==> config.mk <==
export PLATFORM = ihp-sg13g2
export DESIGN_NAME = kamus_lsu_ctrl
export DESIGN_NICKNAME = d
export VERILOG_FILES = /design/src/rtl/kamus_pkg.sv /design/src/rtl/kamus_lsu_align.sv /design/src/rtl/kamus_lsu_ctrl.sv
export SDC_FILE = /design/constraint.sdc
export NUM_CORES = 1
export LEC_CHECK = 0
export BUFFER_PORTS_ARGS = -buffer_cell sg13g2_buf_2
export CORE_ASPECT_RATIO = 0.9
export CORE_MARGIN = 20
export CORE_UTILIZATION = 54
export DETAILED_ROUTE_END_ITERATION = 8
export GPL_TIMING_DRIVEN = 0
export PLACE_DENSITY_LB_ADDON = 0.3
export SETUP_SLACK_MARGIN = 0.05
export SLEW_MARGIN = 5
export SYNTH_ARGS = -nofsm -noshare
export SYNTH_HDL_FRONTEND = slang
export SYNTH_HIERARCHICAL = 1
export SYNTH_SLANG_ARGS = --single-unit
==> constraint.sdc <==
create_clock -name clk_i -period 5.04 [get_ports clk_i]
set_input_delay 1.512 -clock clk_i [delete_from_list [all_inputs] [get_ports clk_i]]
set_output_delay 1.512 -clock clk_i [all_outputs]
set_load 0.05 [all_outputs]
==> src/rtl/kamus_pkg.sv <==
// Shared core types: decoded memory operations, access widths and LSU states,
// plus small decode helpers used by the load/store path.
package kamus_pkg;

    typedef enum logic [3:0] {
        OP_NOP = 4'd0,
        OP_LB, OP_LH, OP_LW, OP_LBU, OP_LHU,
        OP_SB, OP_SH, OP_SW
    } operation_e;

    typedef enum logic [1:0] {MW_B, MW_H, MW_W} mem_width_e;

    typedef enum logic [1:0] {LSU_IDLE, LSU_REQ, LSU_WAIT, LSU_DRAIN} lsu_state_e;

    function automatic mem_width_e op_to_width(operation_e op);
        case (op)
            OP_LB, OP_LBU, OP_SB: return MW_B;
            OP_LH, OP_LHU, OP_SH: return MW_H;
            default:              return MW_W;
        endcase
    endfunction

    function automatic logic op_is_load(operation_e op);
        return op inside {OP_LB, OP_LH, OP_LW, OP_LBU, OP_LHU};
    endfunction

    function automatic logic op_is_store(operation_e op);
        return op inside {OP_SB, OP_SH, OP_SW};
    endfunction

    function automatic logic op_is_signed(operation_e op);
        return op inside {OP_LB, OP_LH};
    endfunction

endpackage

==> src/rtl/kamus_lsu_align.sv <==
// Byte-lane steering: store byte enables / data replication and load lane
// extraction with sign or zero extension. Purely combinational.
module kamus_lsu_align
    import kamus_pkg::*;
(
    input  mem_width_e  st_width_i,
    input  logic [1:0]  st_off_i,
    input  logic [31:0] st_data_i,
    output logic [3:0]  st_be_o,
    output logic [31:0] st_wdata_o,
    input  mem_width_e  ld_width_i,
    input  logic        ld_signed_i,
    input  logic [1:0]  ld_off_i,
    input  logic [31:0] ld_data_i,
    output logic [31:0] ld_data_o
);
    logic [31:0] ld_shifted;

    always_comb begin
        st_be_o    = 4'b1111;
        st_wdata_o = st_data_i;
        case (st_width_i)
            MW_B: begin
                st_be_o    = 4'b0001 << st_off_i;
                st_wdata_o = {4{st_data_i[7:0]}};
            end
            MW_H: begin
                st_be_o    = st_off_i[1] ? 4'b1100 : 4'b0011;
                st_wdata_o = {2{st_data_i[15:0]}};
            end
            default: ;
        endcase
    end

    // Aligned words always have offset 0, so the shifted word is the word itself.
    always_comb begin
        ld_shifted = ld_data_i >> {ld_off_i, 3'b000};
        ld_data_o  = ld_shifted;
        case (ld_width_i)
            MW_B: ld_data_o = {{24{ld_signed_i & ld_shifted[7]}}, ld_shifted[7:0]};
            MW_H: ld_data_o = {{16{ld_signed_i & ld_shifted[15]}}, ld_shifted[15:0]};
            default: ;
        endcase
    end

endmodule

==> src/rtl/kamus_lsu_ctrl.sv <==
// Load/store sequencer: one op at a time from EX, alignment check, L1 req/gnt/rvalid
// handshake with timeout and flush abort, single-cycle response to writeback.
module kamus_lsu_ctrl
    import kamus_pkg::*;
#(
    parameter int unsigned TIMEOUT_CYCLES = 64
) (
    input  logic        clk_i,
    input  logic        rst_i,
    input  logic        req_valid_i,
    output logic        req_ready_o,
    input  operation_e  op_i,
    input  logic [31:0] addr_i,
    input  logic [31:0] wdata_i,
    input  logic [4:0]  rd_addr_i,
    input  logic        flush_i,
    output logic        dmem_req_o,
    output logic        dmem_we_o,
    output logic [3:0]  dmem_be_o,
    output logic [31:0] dmem_addr_o,
    output logic [31:0] dmem_wdata_o,
    input  logic        dmem_gnt_i,
    input  logic        dmem_rvalid_i,
    input  logic [31:0] dmem_rdata_i,
    output logic        rsp_valid_o,
    output logic [31:0] rsp_rdata_o,
    output logic [4:0]  rsp_rd_addr_o,
    output logic        misalign_o,
    output logic        bus_err_o,
    output logic [31:0] fault_addr_o
);
    localparam int unsigned CNT_W = (TIMEOUT_CYCLES > 0) ? $clog2(TIMEOUT_CYCLES + 1) : 1;
    localparam logic [CNT_W-1:0] CNT_LAST = CNT_W'((TIMEOUT_CYCLES > 0) ? TIMEOUT_CYCLES - 1 : 0);

    lsu_state_e  state_q, state_d;
    operation_e  op_q, op_d;
    logic [31:0] addr_q, addr_d;
    logic [4:0]  rd_q, rd_d;
    logic [CNT_W-1:0] cnt_q, cnt_d;
    logic        dreq_q, dreq_d, dwe_q, dwe_d;
    logic [3:0]  dbe_q, dbe_d;
    logic [31:0] daddr_q, daddr_d, dwdata_q, dwdata_d;
    logic        rsp_valid_q, rsp_valid_d, mis_q, mis_d, err_q, err_d;
    logic [31:0] rsp_rdata_q, rsp_rdata_d, fault_q, fault_d;
    logic [4:0]  rsp_rd_q, rsp_rd_d;

    logic [3:0]  st_be;
    logic [31:0] st_wdata, ld_ext;
    logic        mem_in, mis_in, timeout, fin_st, fin_ld, fin_err;
    mem_width_e  w_in;

    kamus_lsu_align u_align (
        .st_width_i  (w_in),
        .st_off_i    (addr_i[1:0]),
        .st_data_i   (wdata_i),
        .st_be_o     (st_be),
        .st_wdata_o  (st_wdata),
        .ld_width_i  (op_to_width(op_q)),
        .ld_signed_i (op_is_signed(op_q)),
        .ld_off_i    (addr_q[1:0]),
        .ld_data_i   (dmem_rdata_i),
        .ld_data_o   (ld_ext)
    );

    always_comb begin
        w_in    = op_to_width(op_i);
        mem_in  = op_is_load(op_i) || op_is_store(op_i);
        mis_in  = (w_in == MW_H && addr_i[0]) || (w_in == MW_W && addr_i[1:0] != 2'b00);
        timeout = (TIMEOUT_CYCLES > 0) && (cnt_q == CNT_LAST);

        state_d = state_q;  op_d = op_q;  addr_d = addr_q;  rd_d = rd_q;  cnt_d = cnt_q;
        dreq_d = dreq_q;  dwe_d = dwe_q;  dbe_d = dbe_q;  daddr_d = daddr_q;  dwdata_d = dwdata_q;
        rsp_valid_d = 1'b0;  rsp_rdata_d = rsp_rdata_q;  rsp_rd_d = rsp_rd_q;
        mis_d = mis_q;  err_d = err_q;  fault_d = fault_q;
        fin_st = 1'b0;  fin_ld = 1'b0;  fin_err = 1'b0;

        case (state_q)
            LSU_IDLE: begin
                if (req_valid_i && !flush_i) begin
                    if (!mem_in || mis_in) begin
                        rsp_valid_d = 1'b1;
                        rsp_rdata_d = '0;
                        rsp_rd_d    = '0;
                        mis_d       = mem_in;
                        err_d       = !mem_in;
                        fault_d     = addr_i;
                    end else begin
                        state_d  = LSU_REQ;
                        op_d     = op_i;
                        addr_d   = addr_i;
                        rd_d     = rd_addr_i;
                        cnt_d    = '0;
                        dreq_d   = 1'b1;
                        dwe_d    = op_is_store(op_i);
                        dbe_d    = st_be;
                        daddr_d  = {addr_i[31:2], 2'b00};
                        dwdata_d = st_wdata;
                    end
                end
            end
            LSU_REQ: begin
                cnt_d = cnt_q + 1'b1;
                if (flush_i) begin
                    // A granted load still owes us an rvalid unless it came this cycle.
                    dreq_d  = 1'b0;
                    state_d = (dmem_gnt_i && op_is_load(op_q) && !dmem_rvalid_i) ? LSU_DRAIN : LSU_IDLE;
                end else if (dmem_gnt_i) begin
                    dreq_d = 1'b0;
                    if (!op_is_load(op_q)) begin
                        fin_st  = 1'b1;
                        state_d = LSU_IDLE;
                    end else if (dmem_rvalid_i) begin
                        fin_ld  = 1'b1;
                        state_d = LSU_IDLE;
                    end else if (timeout) begin
                        fin_err = 1'b1;
                        state_d = LSU_DRAIN;
                    end else begin
                        state_d = LSU_WAIT;
                    end
                end else if (timeout) begin
                    dreq_d  = 1'b0;
                    fin_err = 1'b1;
                    state_d = LSU_IDLE;
                end
            end
            LSU_WAIT: begin
                cnt_d = cnt_q + 1'b1;
                if (flush_i) begin
                    state_d = dmem_rvalid_i ? LSU_IDLE : LSU_DRAIN;
                end else if (dmem_rvalid_i) begin
                    fin_ld  = 1'b1;
                    state_d = LSU_IDLE;
                end else if (timeout) begin
                    fin_err = 1'b1;
                    state_d = LSU_DRAIN;
                end
            end
            LSU_DRAIN: begin
                if (dmem_rvalid_i) state_d = LSU_IDLE;
            end
            default: state_d = LSU_IDLE;
        endcase

        if (fin_st || fin_ld || fin_err) begin
            rsp_valid_d = 1'b1;
            rsp_rdata_d = fin_ld ? ld_ext : '0;
            rsp_rd_d    = fin_ld ? rd_q : '0;
            mis_d       = 1'b0;
            err_d       = fin_err;
            if (fin_err) fault_d = addr_q;
        end
    end

    always_ff @(posedge clk_i or posedge rst_i) begin
        if (rst_i) begin
            state_q <= LSU_IDLE;  op_q <= OP_NOP;  addr_q <= '0;  rd_q <= '0;  cnt_q <= '0;
            dreq_q <= 1'b0;  dwe_q <= 1'b0;  dbe_q <= '0;  daddr_q <= '0;  dwdata_q <= '0;
            rsp_valid_q <= 1'b0;  rsp_rdata_q <= '0;  rsp_rd_q <= '0;
            mis_q <= 1'b0;  err_q <= 1'b0;  fault_q <= '0;
        end else begin
            state_q <= state_d;  op_q <= op_d;  addr_q <= addr_d;  rd_q <= rd_d;  cnt_q <= cnt_d;
            dreq_q <= dreq_d;  dwe_q <= dwe_d;  dbe_q <= dbe_d;  daddr_q <= daddr_d;  dwdata_q <= dwdata_d;
            rsp_valid_q <= rsp_valid_d;  rsp_rdata_q <= rsp_rdata_d;  rsp_rd_q <= rsp_rd_d;
            mis_q <= mis_d;  err_q <= err_d;  fault_q <= fault_d;
        end
    end

    assign req_ready_o   = (state_q == LSU_IDLE);
    assign dmem_req_o    = dreq_q;
    assign dmem_we_o     = dwe_q;
    assign dmem_be_o     = dbe_q;
    assign dmem_addr_o   = daddr_q;
    assign dmem_wdata_o  = dwdata_q;
    assign rsp_valid_o   = rsp_valid_q;
    assign rsp_rdata_o   = rsp_rdata_q;
    assign rsp_rd_addr_o = rsp_rd_q;
    assign misalign_o    = mis_q;
    assign bus_err_o     = err_q;
    assign fault_addr_o  = fault_q;

endmodule

==> summary.txt, run 1 <==
Pwr
  – P per Cell Area: 328.3 nW/um^2
  – Worst IR Drop VDD: 3984 uV
  – Sw frac: approximately a third
  – LEAKAGE: 653.4 nW
  – P_int: between 4 and 5 mW
  – Clock network power share: 21.3%
  – Logic pwr share: 37.0%
  – Reg power frac: 41.7%
  – Sw power: around 2.1 mW

Worst setup path
  – Critical path buffer and inverter count: 6
  – Critical path required time: 5280 ps
  – Worst Path Max Fanout: 8
  – R2r worst-path depth: 12
  – Worst Setup End Kind: register
  – Cell Chain, Critical Path: buf_2 -> buf_1 -> nor3_2 -> a21oi_1 -> or3_1 -> nand3b_1 -> buf_8 -> buf_1 -> buf_4 -> buf_1 -> mux2_1 -> mux2_1
  – Critical path class: in2reg
  – Critical path depth in cells: 12
  – Crit start category: input pin
  – Worst path max stage delay: 260 ps
  – Top Family by Delay on Critical Path: buffers and inverters
  – Crit-path slowest cell: buf_1
  – CP most frequent cell: buf_1
  – Critical path data arrival time: 3260 ps

Hold path
  – Min-delay worst type: reg2reg
  – Hold path depth: 2

Route
  – Iter 0 DRT Violations: approximately 420
  – Avg Vias per Cell: between 6 and 7
  – Drt first pass iters: 5
  – Via Count: 7,057
  – Post-DRT Antenna Nets: 0
  – DRC Markers: 0
  – Wirelength per Cell: 31.42 um
  – Routed wire length: 36,790 um

Timing
  – Max Clock Skew: 5.772 ps
  – Max frequency: 331.4 MHz
  – Slew of the pin with the lowest slew margin: 517.7 ps
  – Slew margin rel.: 79.35%
  – Final WS setup: 2023 ps
  – RSZ-0062 raised after global routing: no
  – Period minus WS final: roughly 3000 ps
  – Final Hold Viols: 0
  – Setup-failing EPs final: 0
  – Slew Limit Fails: 0
  – Pins over their fanout limit: 1
  – Final period utilization: 59.86%

Yosys
  – Mapped cell area: between 15,000 and 20,000 um^2
  – FF+latch count, synth: 160
  – Seq/Total Area, Yosys: around half
  – Synth Instances: 800
  – Ys flop type: dfrbpq_1
  – Cell variety after synth: 33
  – Synth Warn #: 4
  – Syn Area/Cell: 18.89 um^2

Placed design
  – Place WS: between 1500 and 2000 ps
  – Hpwl dp: 29,430 um
  – Gpl congestion: 0.6082
  – Placed Instances: between 1,000 and 1,500
  – # port buffers: 248

Global route
  – Vias in the first global route: 7,423
  – Largest net degree at the start of global routing: 17
  – Total gr overflow: 0
  – First-pass GRT wire length: 54,420 um
  – Initial antenna violation count: 0
  – Total GRT Usage: 11.23%

Clocking
  – Longest Clk Path Bufs: 3
  – H-tree depth: 5
  – Hold_buf cts: 0
  – Skew-Pair Late Insertion Delay: 370 ps
  – Num Clock Sinks: 160
  – CTS tree: built
  – CTS Root Cell: buf_8
  – Post-CTS Setup Bufs: 0
  – Post_cts resized: 0
  – Worst-path clk slew: 30 ps
  – Num CTS Buffers: 49

Die
  – FP Rows: between 40 and 50
  – Die span in y: 198.7 um
  – Boundary pin count: 254
  – Die Area: 42,990 um^2
  – Initial core utilization: 55.35%
  – Taps Inserted: 0
  – Core box area: 27,300 um^2
  – Die width: 216.3 um

Outcome
  – Failing checks: max-fanout violations
  – Status: finished, violations left

Final layout
  – Share of post-route cells with drive strength above 1: 28.95%
  – Post-Layout Cell Count: 1,171
  – P&R area growth vs syn: 28.39%
  – Antenna Cells: 0
  – Final #Nets: 1,284

Job
  – Max_cap viols: 0
worst min-delay path, cell delays in order (launching register included):
cell and delay (ps):
dfrbpq_1 170, nand2_1 30, o21ai_1 40
cell usage in the layout (no fill, tap or decap), drive strengths merged:
cell type	instances
nand2	74
a221oi	7
o21ai	68
nor2	15
buf	464
and3	1
a22oi	4
tielo	2
a21o	3
mux2	175
and4	1
inv	47
nand2b	15
and2	10
dfrbpq	160
or3	1
nor3	4
xnor2	2
a21oi	46
nand4	17
nor2b	28
nand3	8
mux4	1
nor4	3
xor2	3
or2	2
nand3b	10
metrics by stage:
| step | util, % | TNS, ps | instance area [um^2] | power, mW | hold slack [ps] |
|---|---|---|---|---|---|
| 5_1_grt | 71.07 | 0 | 19400 | 6.610 | 289.0 |
| 6_report | 71.07 | 0 | 19400 | 6.370 | 277.0 |
| 3_3_place_gp | 63.62 | -57780 | 17370 | 4.943 | 267.6 |
| 2_1_floorplan | - | 0 | 15120 | 4.306 | 262.3 |
| 3_5_place_dp | 65.56 | 0 | 17900 | 5.014 | 272.6 |
| 4_1_cts | 71.07 | 0 | 19400 | 6.383 | 282.7 |
registers in the layout, summed over array words and instances (netlist names):
signal / count
rsp_valid_o: 1
rd_q: 5
cnt_q: 7
rsp_rdata_o: 32
misalign_o: 1
dmem_we_o: 1
fault_addr_o: 32
dmem_be_o: 4
dmem_req_o: 1
state_q: 2
addr_q: 32
op_q: 4
bus_err_o: 1
dmem_wdata_o: 32
rsp_rd_addr_o: 5
logic make-up after synthesis:
kind of cell / count (synthesis) / synth area share, %
mux: 176 / 21.28
other cells: 1 / 0.04803
buf+inv: 141 / 7.312
simple gates: 189 / 10.96
compound gates: 128 / 8.055
xor+xnor: 5 / 0.4803
flops: 160 / 51.87
layer usage:
layer,part of all wire [%],wire (um),global-route usage (%)
Metal2,54,19780,28.46
Metal3,43,15690,17.35
Metal4,3.5,1295,0.5535
Metal5,0.087,32,0
synthesized netlist by cell type (all sizes together), types with 4 or more instances:
library cell	n	area [um^2]
mux2	175	3177
dfrbpq	160	7838
buf	94	849.1
nand2	74	537.1
o21ai	68	616.9
inv	47	255.8
a21oi	46	417.3
nor2b	28	254.0
nand4	17	185.1
nand2b	15	136.1
nor2	15	119.8
and2	10	90.72
nand3b	10	127.0
nand3	8	72.58
a221oi	7	101.6
a22oi	4	43.39
nor3	4	43.55
area by class of cell:
cell class                 instances  area (um^2)
tie                                2        14.52
fill                            1221         7898
buffer                            94        849.1
multi-input combinational        498         6162
inverter                          47        255.8
sequential                       160         7838
clock buffer                      49         1504
timing repair buffer             321         2780
power groups by stage:
| stage | logic [mW] | clock network, mW | registers (mW) |
|---|---|---|---|
| floorplan | 1.10 | 0 | 3.21 |
| global placement | 2.27 | 0 | 2.67 |
| detailed placement | 2.36 | 0 | 2.66 |
| CTS | 2.36 | 1.36 | 2.66 |
| global route | 2.49 | 1.42 | 2.70 |
| finish | 2.35 | 1.36 | 2.66 |
final timing paths:
check | startpoint | end | slack, ps
min in group asynchronous | rst_i | op_q[3] | 1590
worst min register to register | rd_q[1] | rsp_rd_addr_o[1] | 280
worst min-delay path | rd_q[1] | rsp_rd_addr_o[1] | 280
worst max-delay path | op_i[2] | fault_addr_o[5] | 2020
worst max register to register | op_q[1] | rsp_rdata_o[25] | 3080
max in group asynchronous | rst_i | addr_q[28] | 2720
(Power assumes the default switching activity.)
==> run 2: changes to the inputs <==
Settings changed: ABC_AREA from default to 1.
Clock period 5.04 ns to 3 ns, I/O delays scaled along.
==> summary.txt, run 2 <==
Outcome
  – Status: finished, violations left
  – Failing checks: max-fanout violations

Yosys
  – Mapped cell area: 15,410 um^2 (+1.9%)
  – Synth Warn #: 4 (unchanged)
  – Ys flop type: dfrbpq_1
  – Top-count cell post-synth: nand2_1
  – Synth Instances: 999 (+25%)
  – Seq/Total Area, Yosys: 50.88% (-0.99 points)
  – Largest family of logic cells by synthesized area: simple AND/OR/NAND/NOR gates
  – Top cells by area, synth: dfrbpq_1 51%, nand2_1 11%, mux2_1 6.0%
  – Yosys top cell area share: 50.88% (-0.99 points)
  – Simple-gate share of the synthesized area: 24.90% (+14 points)
  – Compound-Gate Fraction of Synth Area: 8.268% (+0.21 points)
  – Syn Area/Cell: 15.42 um^2 (-18%)
  – Xor/xnor share of the synthesized area: 0.1884% (-0.29 points)
  – Post-synthesis mux area share: 6.006% (-15 points)
  – Leading area contributor after synthesis: dfrbpq_1
  – FF+latch count, synth: 160 (unchanged)
  – Post-synth top cells: 224 x nand2_1, 160 x dfrbpq_1, 100 x a21oi_1
  – Cell variety after synth: 30 (-9.1%)

Timing
  – Pins over their fanout limit: 1 (unchanged)
  – Period minus WS final: ~2200 ps
  – Final Hold Viols: 0 (unchanged)
  – Slew margin rel.: 84.62% (+5.3 points)
  – Hold_ws: 289.1 ps (+12.10 ps)
  – Slew of the pin with the lowest slew margin: 385.7 ps (-132.0 ps)
  – Max Clock Skew: 9.563 ps (+3.791 ps)
  – RSZ-0062 raised after global routing: no
  – Final period utilization: just over 70%
  – Slew Limit Fails: 0 (unchanged)
  – Max frequency: 458.5 MHz
  – Setup-failing EPs final: 0 (unchanged)

Route
  – Routed wire length: 39,100 um (+6.3%)
  – Iter 0 DRT Violations: 471 (+12%)
  – Wirelength per Cell: 28.25 um (-10%)
  – Drt first pass iters: 4 (-1)
  – DRC Markers: 0 (unchanged)
  – Post-DRT Antenna Nets: 0 (unchanged)
  – Avg Vias per Cell: 5.764 (-4.4%)
  – Via Count: 7,977 (+13%)

Worst setup path
  – Critical path depth in cells: 13 (+1)
  – Worst Setup End Kind: register
  – Crit start category: input pin
  – R2r worst-path depth: 14 (+2)
  – Worst Setup SP: op_i[3]
  – Critical path buffer and inverter count: 6 (unchanged)
  – Top Family by Delay on Critical Path: buffers and inverters
  – Worst r2r src: op_q[0]
  – Critical path class: in2reg
  – Cell Chain, Critical Path: buf_2 -> nor2_1 -> nand3_1 -> nand2_1 -> inv_1 -> buf_4 -> buf_1 -> nor2_2 -> buf_2 -> buf_1 -> nand2_1 -> o21ai_1 -> mux2_1
  – Crit-path slowest cell: nor2_2
  – Worst Path Max Fanout: 8 (unchanged)
  – End of the worst register-to-register path: fault_addr_o[6]
  – Critical path required time: 3250 ps (-2030 ps)
  – Critical path data arrival time: 2430 ps (-830 ps)
  – Worst path max stage delay: 230 ps (-30 ps)
  – R2R Setup Slk: 1320 ps (-1760 ps)
  – CP endpoint: dmem_wdata_o[10]

Pwr
  – Reg power frac: 42.5% (+0.8 points)
  – P per Cell Area: 527.1 nW/um^2 (+61%)
  – Sw power: 3.564 mW (+70%)
  – P_int: 6.874 mW (+61%)
  – Logic pwr share: 35.6% (-1.4 points)
  – Worst IR Drop VDD: 9311 uV (+130%)
  – LEAKAGE: 635.3 nW (-2.8%)
  – Clock network power share: 21.9% (+0.6 points)
  – Sw frac: 34.14% (+1.2 points)
  – Total power: 10.44 mW (+64%)

Global route
  – Routing usage on Metal3: 19.61% (+2.3 points)
  – First-pass GRT wire length: 57,760 um (+6.1%)
  – Largest net degree at the start of global routing: 17 (unchanged)
  – Total gr overflow: 0 (unchanged)
  – GRT busiest layer: Metal2
  – Initial antenna violation count: 0 (unchanged)
  – Metal4 Usage GRT: 0.3497% (-0.20 points)
  – Vias in the first global route: 8,186 (+10%)
  – Metal2 usage: 27.63% (-0.83 points)
  – Total GRT Usage: 11.65% (+0.42 points)

Clocking
  – Num CTS Buffers: 49 (unchanged)
  – Post-CTS Setup Bufs: 0 (unchanged)
  – Num Clock Sinks: 160 (unchanged)
  – CTS tree: built
  – H-tree depth: 5 (unchanged)
  – Skew-Pair Late Insertion Delay: 370 ps (about the same)
  – Post_cts resized: 0 (unchanged)
  – Hold_buf cts: 0 (unchanged)
  – CTS Root Cell: buf_8
  – Longest Clk Path Bufs: 3 (unchanged)
  – Worst-path clk slew: 30 ps (about the same)

Final layout
  – Final #Nets: 1,497 (+17%)
  – Antenna Cells: 0 (unchanged)
  – Share of post-route cells with drive strength above 1: 29.77% (+0.82 points)
  – P&R area growth vs syn: 28.56%
  – Post-Layout Cell Count: 1,384 (+18%)
  – Commonest non-fill, non-tap cells in the layout: 287 x buf_2, 224 x nand2_1, 160 x dfrbpq_1
  – Commonest non-fill, non-tap cell in the layout: buf_2

Die
  – Boundary pin count: 254 (unchanged)
  – Die span in y: 200.2 um (+0.77%)
  – Core box area: 27,520 um^2 (+0.82%)
  – Taps Inserted: 0 (unchanged)
  – Die width: 218.0 um (+0.79%)
  – FP Rows: 41 (unchanged)
  – Die Area: 43,660 um^2 (+1.6%)
  – Initial core utilization: 55.97% (+0.62 points)

Hold path
  – Min-delay worst type: reg2reg

Placed design
  – # port buffers: 251 (+1.2%)
  – Hpwl dp: 31,310 um (+6.4%)
  – Placed Instances: 1,334 (+19%)
  – Gpl congestion: 0.6146 (+1.1%)

Job
  – Max_cap viols: 0 (unchanged)
[run 2: changes by cell type in the layout (fill, tap and decap cells not counted), sizes merged, moves of 29 or more]
| cell | before | now |
|---|---|---|
| a21oi | 46 | 100 |
| inv | 47 | 78 |
| mux2 | 175 | 51 |
| nand2 | 74 | 266 |
| nand3 | 8 | 39 |
| nor2 | 15 | 96 |
| o21ai | 68 | 39 |
[run 2: worst min-delay path by stage]
stage	start	end	slack [ps]	depth (start not counted)
after floorplan	cnt_q[2]	cnt_q[2]	270	2
final	fault_addr_o[21]	fault_addr_o[21]	290	2
after CTS	cnt_q[2]	cnt_q[2]	290	2
after global placement	fault_addr_o[15]	fault_addr_o[15]	280	2
after global routing	cnt_q[2]	cnt_q[2]	300	2
after detailed placement	cnt_q[2]	cnt_q[2]	280	2
[run 2: layout make-up]
class                      instances  area, um^2
inverter                          78       460.9
multi-input combinational        659        6064
timing repair buffer             335        2887
buffer                           101        1038
tie                                2       14.52
clock buffer                      49        1504
fill                            1277        7718
sequential                       160        7838
[run 2: cells by family after synthesis]
kind of cell,Yosys count
AO/OA/AOI/OAI,140
XOR/XNOR,2
buffers and inverters,179
flip-flops,160
multiplexers,51
other,1
AND/OR/NAND/NOR,466
[run 2: metal layers]
metal	wire length, um	part of all wire, %	up-vias
Metal3	18290	47	216
Metal1	-	-	4097
Metal4	1394	3.6	4
Metal5	5	0.013	-
Metal2	19410	50	3660
[run 2: tightest hold or removal path, cell delays in order (launching register included)]
cell and delay, ps:
dfrbpq_1 180, nand2_2 40, nand2_1 40
[run 2: power by group through the flow]
stage,Clock [mW],Sequential [mW],Combinational (mW)
after floorplan,0,5.35,1.61
after global placement,0,4.44,3.59
after detailed placement,0,4.45,3.71
after CTS,2.30,4.44,3.72
after global routing,2.40,4.50,3.96
final,2.29,4.44,3.71
[run 2: per-stage QoR]
stage	setup WS (ps)	instance area (um^2)	util, %	TNS (ps)
after floorplan	504.4	15420	-	0
after global placement	-115.4	17690	64.28	-10120
after detailed placement	457.2	18290	66.47	0
after CTS	832.9	19800	71.93	0
after global routing	684.5	19810	71.96	0
final	819.1	19810	71.96	0
==> run 3: changes to the inputs <==
Settings changed: CORE_UTILIZATION 54 to 49.
Clock period 3 ns to 1.95 ns, I/O delays scaled along.
==> summary.txt, run 3 (synthesized netlist as in run 2, its figures left out) <==
Outcome
  – Status: finished, violations left
  – Failing checks: max-fanout violations

Timing
  – Pins over their fanout limit: 1 (unchanged)
  – Slew Limit Fails: 0 (unchanged)
  – Final period utilization: 93.74%
  – Final setup TNS: 0 ps (unchanged)
  – Final Hold Viols: 0 (unchanged)
  – Slew margin rel.: 84.73% (+0.12 points)
  – Max Clock Skew: 5.612 ps (-3.952 ps)
  – Period minus WS final: around 1800 ps
  – RSZ-0062 raised after global routing: no
  – Slew of the pin with the lowest slew margin: 382.8 ps (-2.963 ps)
  – Final WS setup: 122.1 ps (-697.0 ps)
  – Hold_ws: 286.6 ps (-2.479 ps)
  – Setup-failing EPs final: 0 (unchanged)
  – Max frequency: 547.1 MHz

Route
  – Avg Vias per Cell: 5.711 (-0.92%)
  – Drt first pass iters: 4 (unchanged)
  – Wirelength per Cell: 28.57 um (+1.1%)
  – Iter 0 DRT Violations: 434 (-7.9%)
  – Post-DRT Antenna Nets: 0 (unchanged)
  – Routed wire length: 39,680 um (+1.5%)
  – DRC Markers: 0 (unchanged)
  – Via Count: 7,932 (-0.56%)

Global route
  – Total GRT Usage: 10.88% (-0.77 points)
  – Vias in the first global route: 8,305 (+1.5%)
  – First-pass GRT wire length: 58,400 um (+1.1%)
  – Initial antenna violation count: 0 (unchanged)
  – Total gr overflow: 0 (unchanged)
  – Largest net degree at the start of global routing: 17 (unchanged)

Final layout
  – Final #Nets: 1,502 (+0.33%)
  – Core Util, Final: 65.41% (-6.5 points)
  – Fillers: 1,563 (+22%)
  – Register area: 7838 um^2 (unchanged)
  – Share of post-route cells with drive strength above 1: 29.88% (+0.11 points)
  – Commonest non-fill, non-tap cell in the layout: buf_2
  – Antenna Cells: 0 (unchanged)
  – Post-Layout Cell Count: 1,389 (+0.36%)
  – Area of the multi-input gates: 6064 um^2 (unchanged)
  – P&R area growth vs syn: 28.85%
  – Commonest non-fill, non-tap cells in the layout: 290 x buf_2, 224 x nand2_1, 160 x dfrbpq_1
  – Design Area, Final: 19,850 um^2 (+0.23%)

Clocking
  – Worst-path clk slew: 30 ps (about the same)
  – Num Clock Sinks: 160 (unchanged)
  – CTS tree: built
  – Hold_buf cts: 0 (unchanged)
  – H-tree depth: 5 (unchanged)
  – Num CTS Buffers: 49 (unchanged)
  – Skew-Pair Late Insertion Delay: 370 ps (about the same)
  – CTS Root Cell: buf_8
  – Longest Clk Path Bufs: 3 (unchanged)

Placed design
  – # port buffers: 251 (unchanged)
  – Placed Instances: 1,336 (+0.15%)
  – Hpwl dp: 32,040 um (+2.3%)
  – Place WS: -290.8 ps (-748.0 ps)
  – Gpl congestion: 0.5924 (-3.6%)
  – Placed cell area: 18,310 um^2 (about the same)

Pwr
  – LEAKAGE: 801.8 nW (+26%)
  – Worst IR Drop VDD: 11,730 uV (+26%)
  – P per Cell Area: 810.3 nW/um^2 (+54%)
  – Total power: 16.09 mW (+54%)

Hold path
  – Min-delay worst type: reg2reg

Worst setup path
  – Crit start category: input pin
  – Worst Setup End Kind: register
  – Critical path required time: 2200 ps (-1050 ps)
  – Worst Path Max Fanout: 8 (unchanged)
  – Critical path class: in2reg
  – Critical path data arrival time: 2070 ps (-360 ps)

Job
  – Max_cap viols: 0 (unchanged)

Die
  – Initial core utilization: 50.76% (-5.2 points)
  – Boundary pin count: 254 (unchanged)
  – FP Rows: 43 (+4.9%)
  – Taps Inserted: 0 (unchanged)
  – Core box area: 30,350 um^2 (+10%)
  – Die Area: 47,250 um^2 (+8.2%)
  – Die width: 226.9 um (+4.1%)
  – Die span in y: 208.2 um (+4.0%)
==> run 3: cell count changes in the layout (fill, tap and decap cells not counted) <==
| cell | previous run | this run |
|---|---|---|
| buf_1 | 131 | 133 |
| inv_2 | 4 | 3 |
| inv_4 | 3 | 4 |
| buf_2 | 287 | 290 |
==> run 3: worst paths after layout <==
kind                       slack [ps]  depth (start not counted)  startpoint                to
max                               120                         14     op_i[0]  dmem_wdata_o[26]
min in group asynchronous         770                          4       rst_i   rsp_rdata_o[22]
min                               290                          2     rd_q[0]  rsp_rd_addr_o[0]
min reg2reg                       290                          2     rd_q[0]  rsp_rd_addr_o[0]
max reg2reg                       280                         14     op_q[2]   rsp_rdata_o[28]
max in group asynchronous         590                          6       rst_i   rsp_rdata_o[13]
==> run 3: repair_timing <==
action,4_1_cts,5_1_grt
setup buffers,0,4
resized for setup,0,3
setup endpoints to repair,0,23
==> run 3: metal layers <==
| metal | global-route usage [%] | vias to the layer above | wire, um |
|---|---|---|---|
| Metal1 | - | 4106 | - |
| Metal2 | 26.67 | 3632 | 20330 |
| Metal3 | 17.83 | 192 | 18160 |
| Metal4 | 0.08558 | 2 | 1198 |
| Metal5 | 0 | - | 1 |
==> run 3: report_power, final <==
part	total (mW)	switching [mW]	internal [mW]
Sequential	6.82	0.517	6.30
Clock	3.53	1.10	2.43
Combinational	5.73	3.89	1.84
Total	16.1	5.51	10.6
==> run 3: area by class of cell <==
cell class | count | area share (%)
flip-flops and latches | 160 | 39.48
multi-input cells | 659 | 30.55
repair buffers | 340 | 14.75
clock buffers | 49 | 7.577
plain buffers | 101 | 5.228
inverters | 78 | 2.340
tie cells | 2 | 0.07312
==> run 3: worst max-delay path, stage by stage <==
cell	delay (ps)
buf_2	80
nor2_2	80
inv_1	40
nand3_1	40
nand2_1	70
inv_1	50
buf_4	100
buf_1	250
nor2_2	150
buf_2	130
buf_1	180
nand2_1	90
nand3_1	100
mux2_1	130
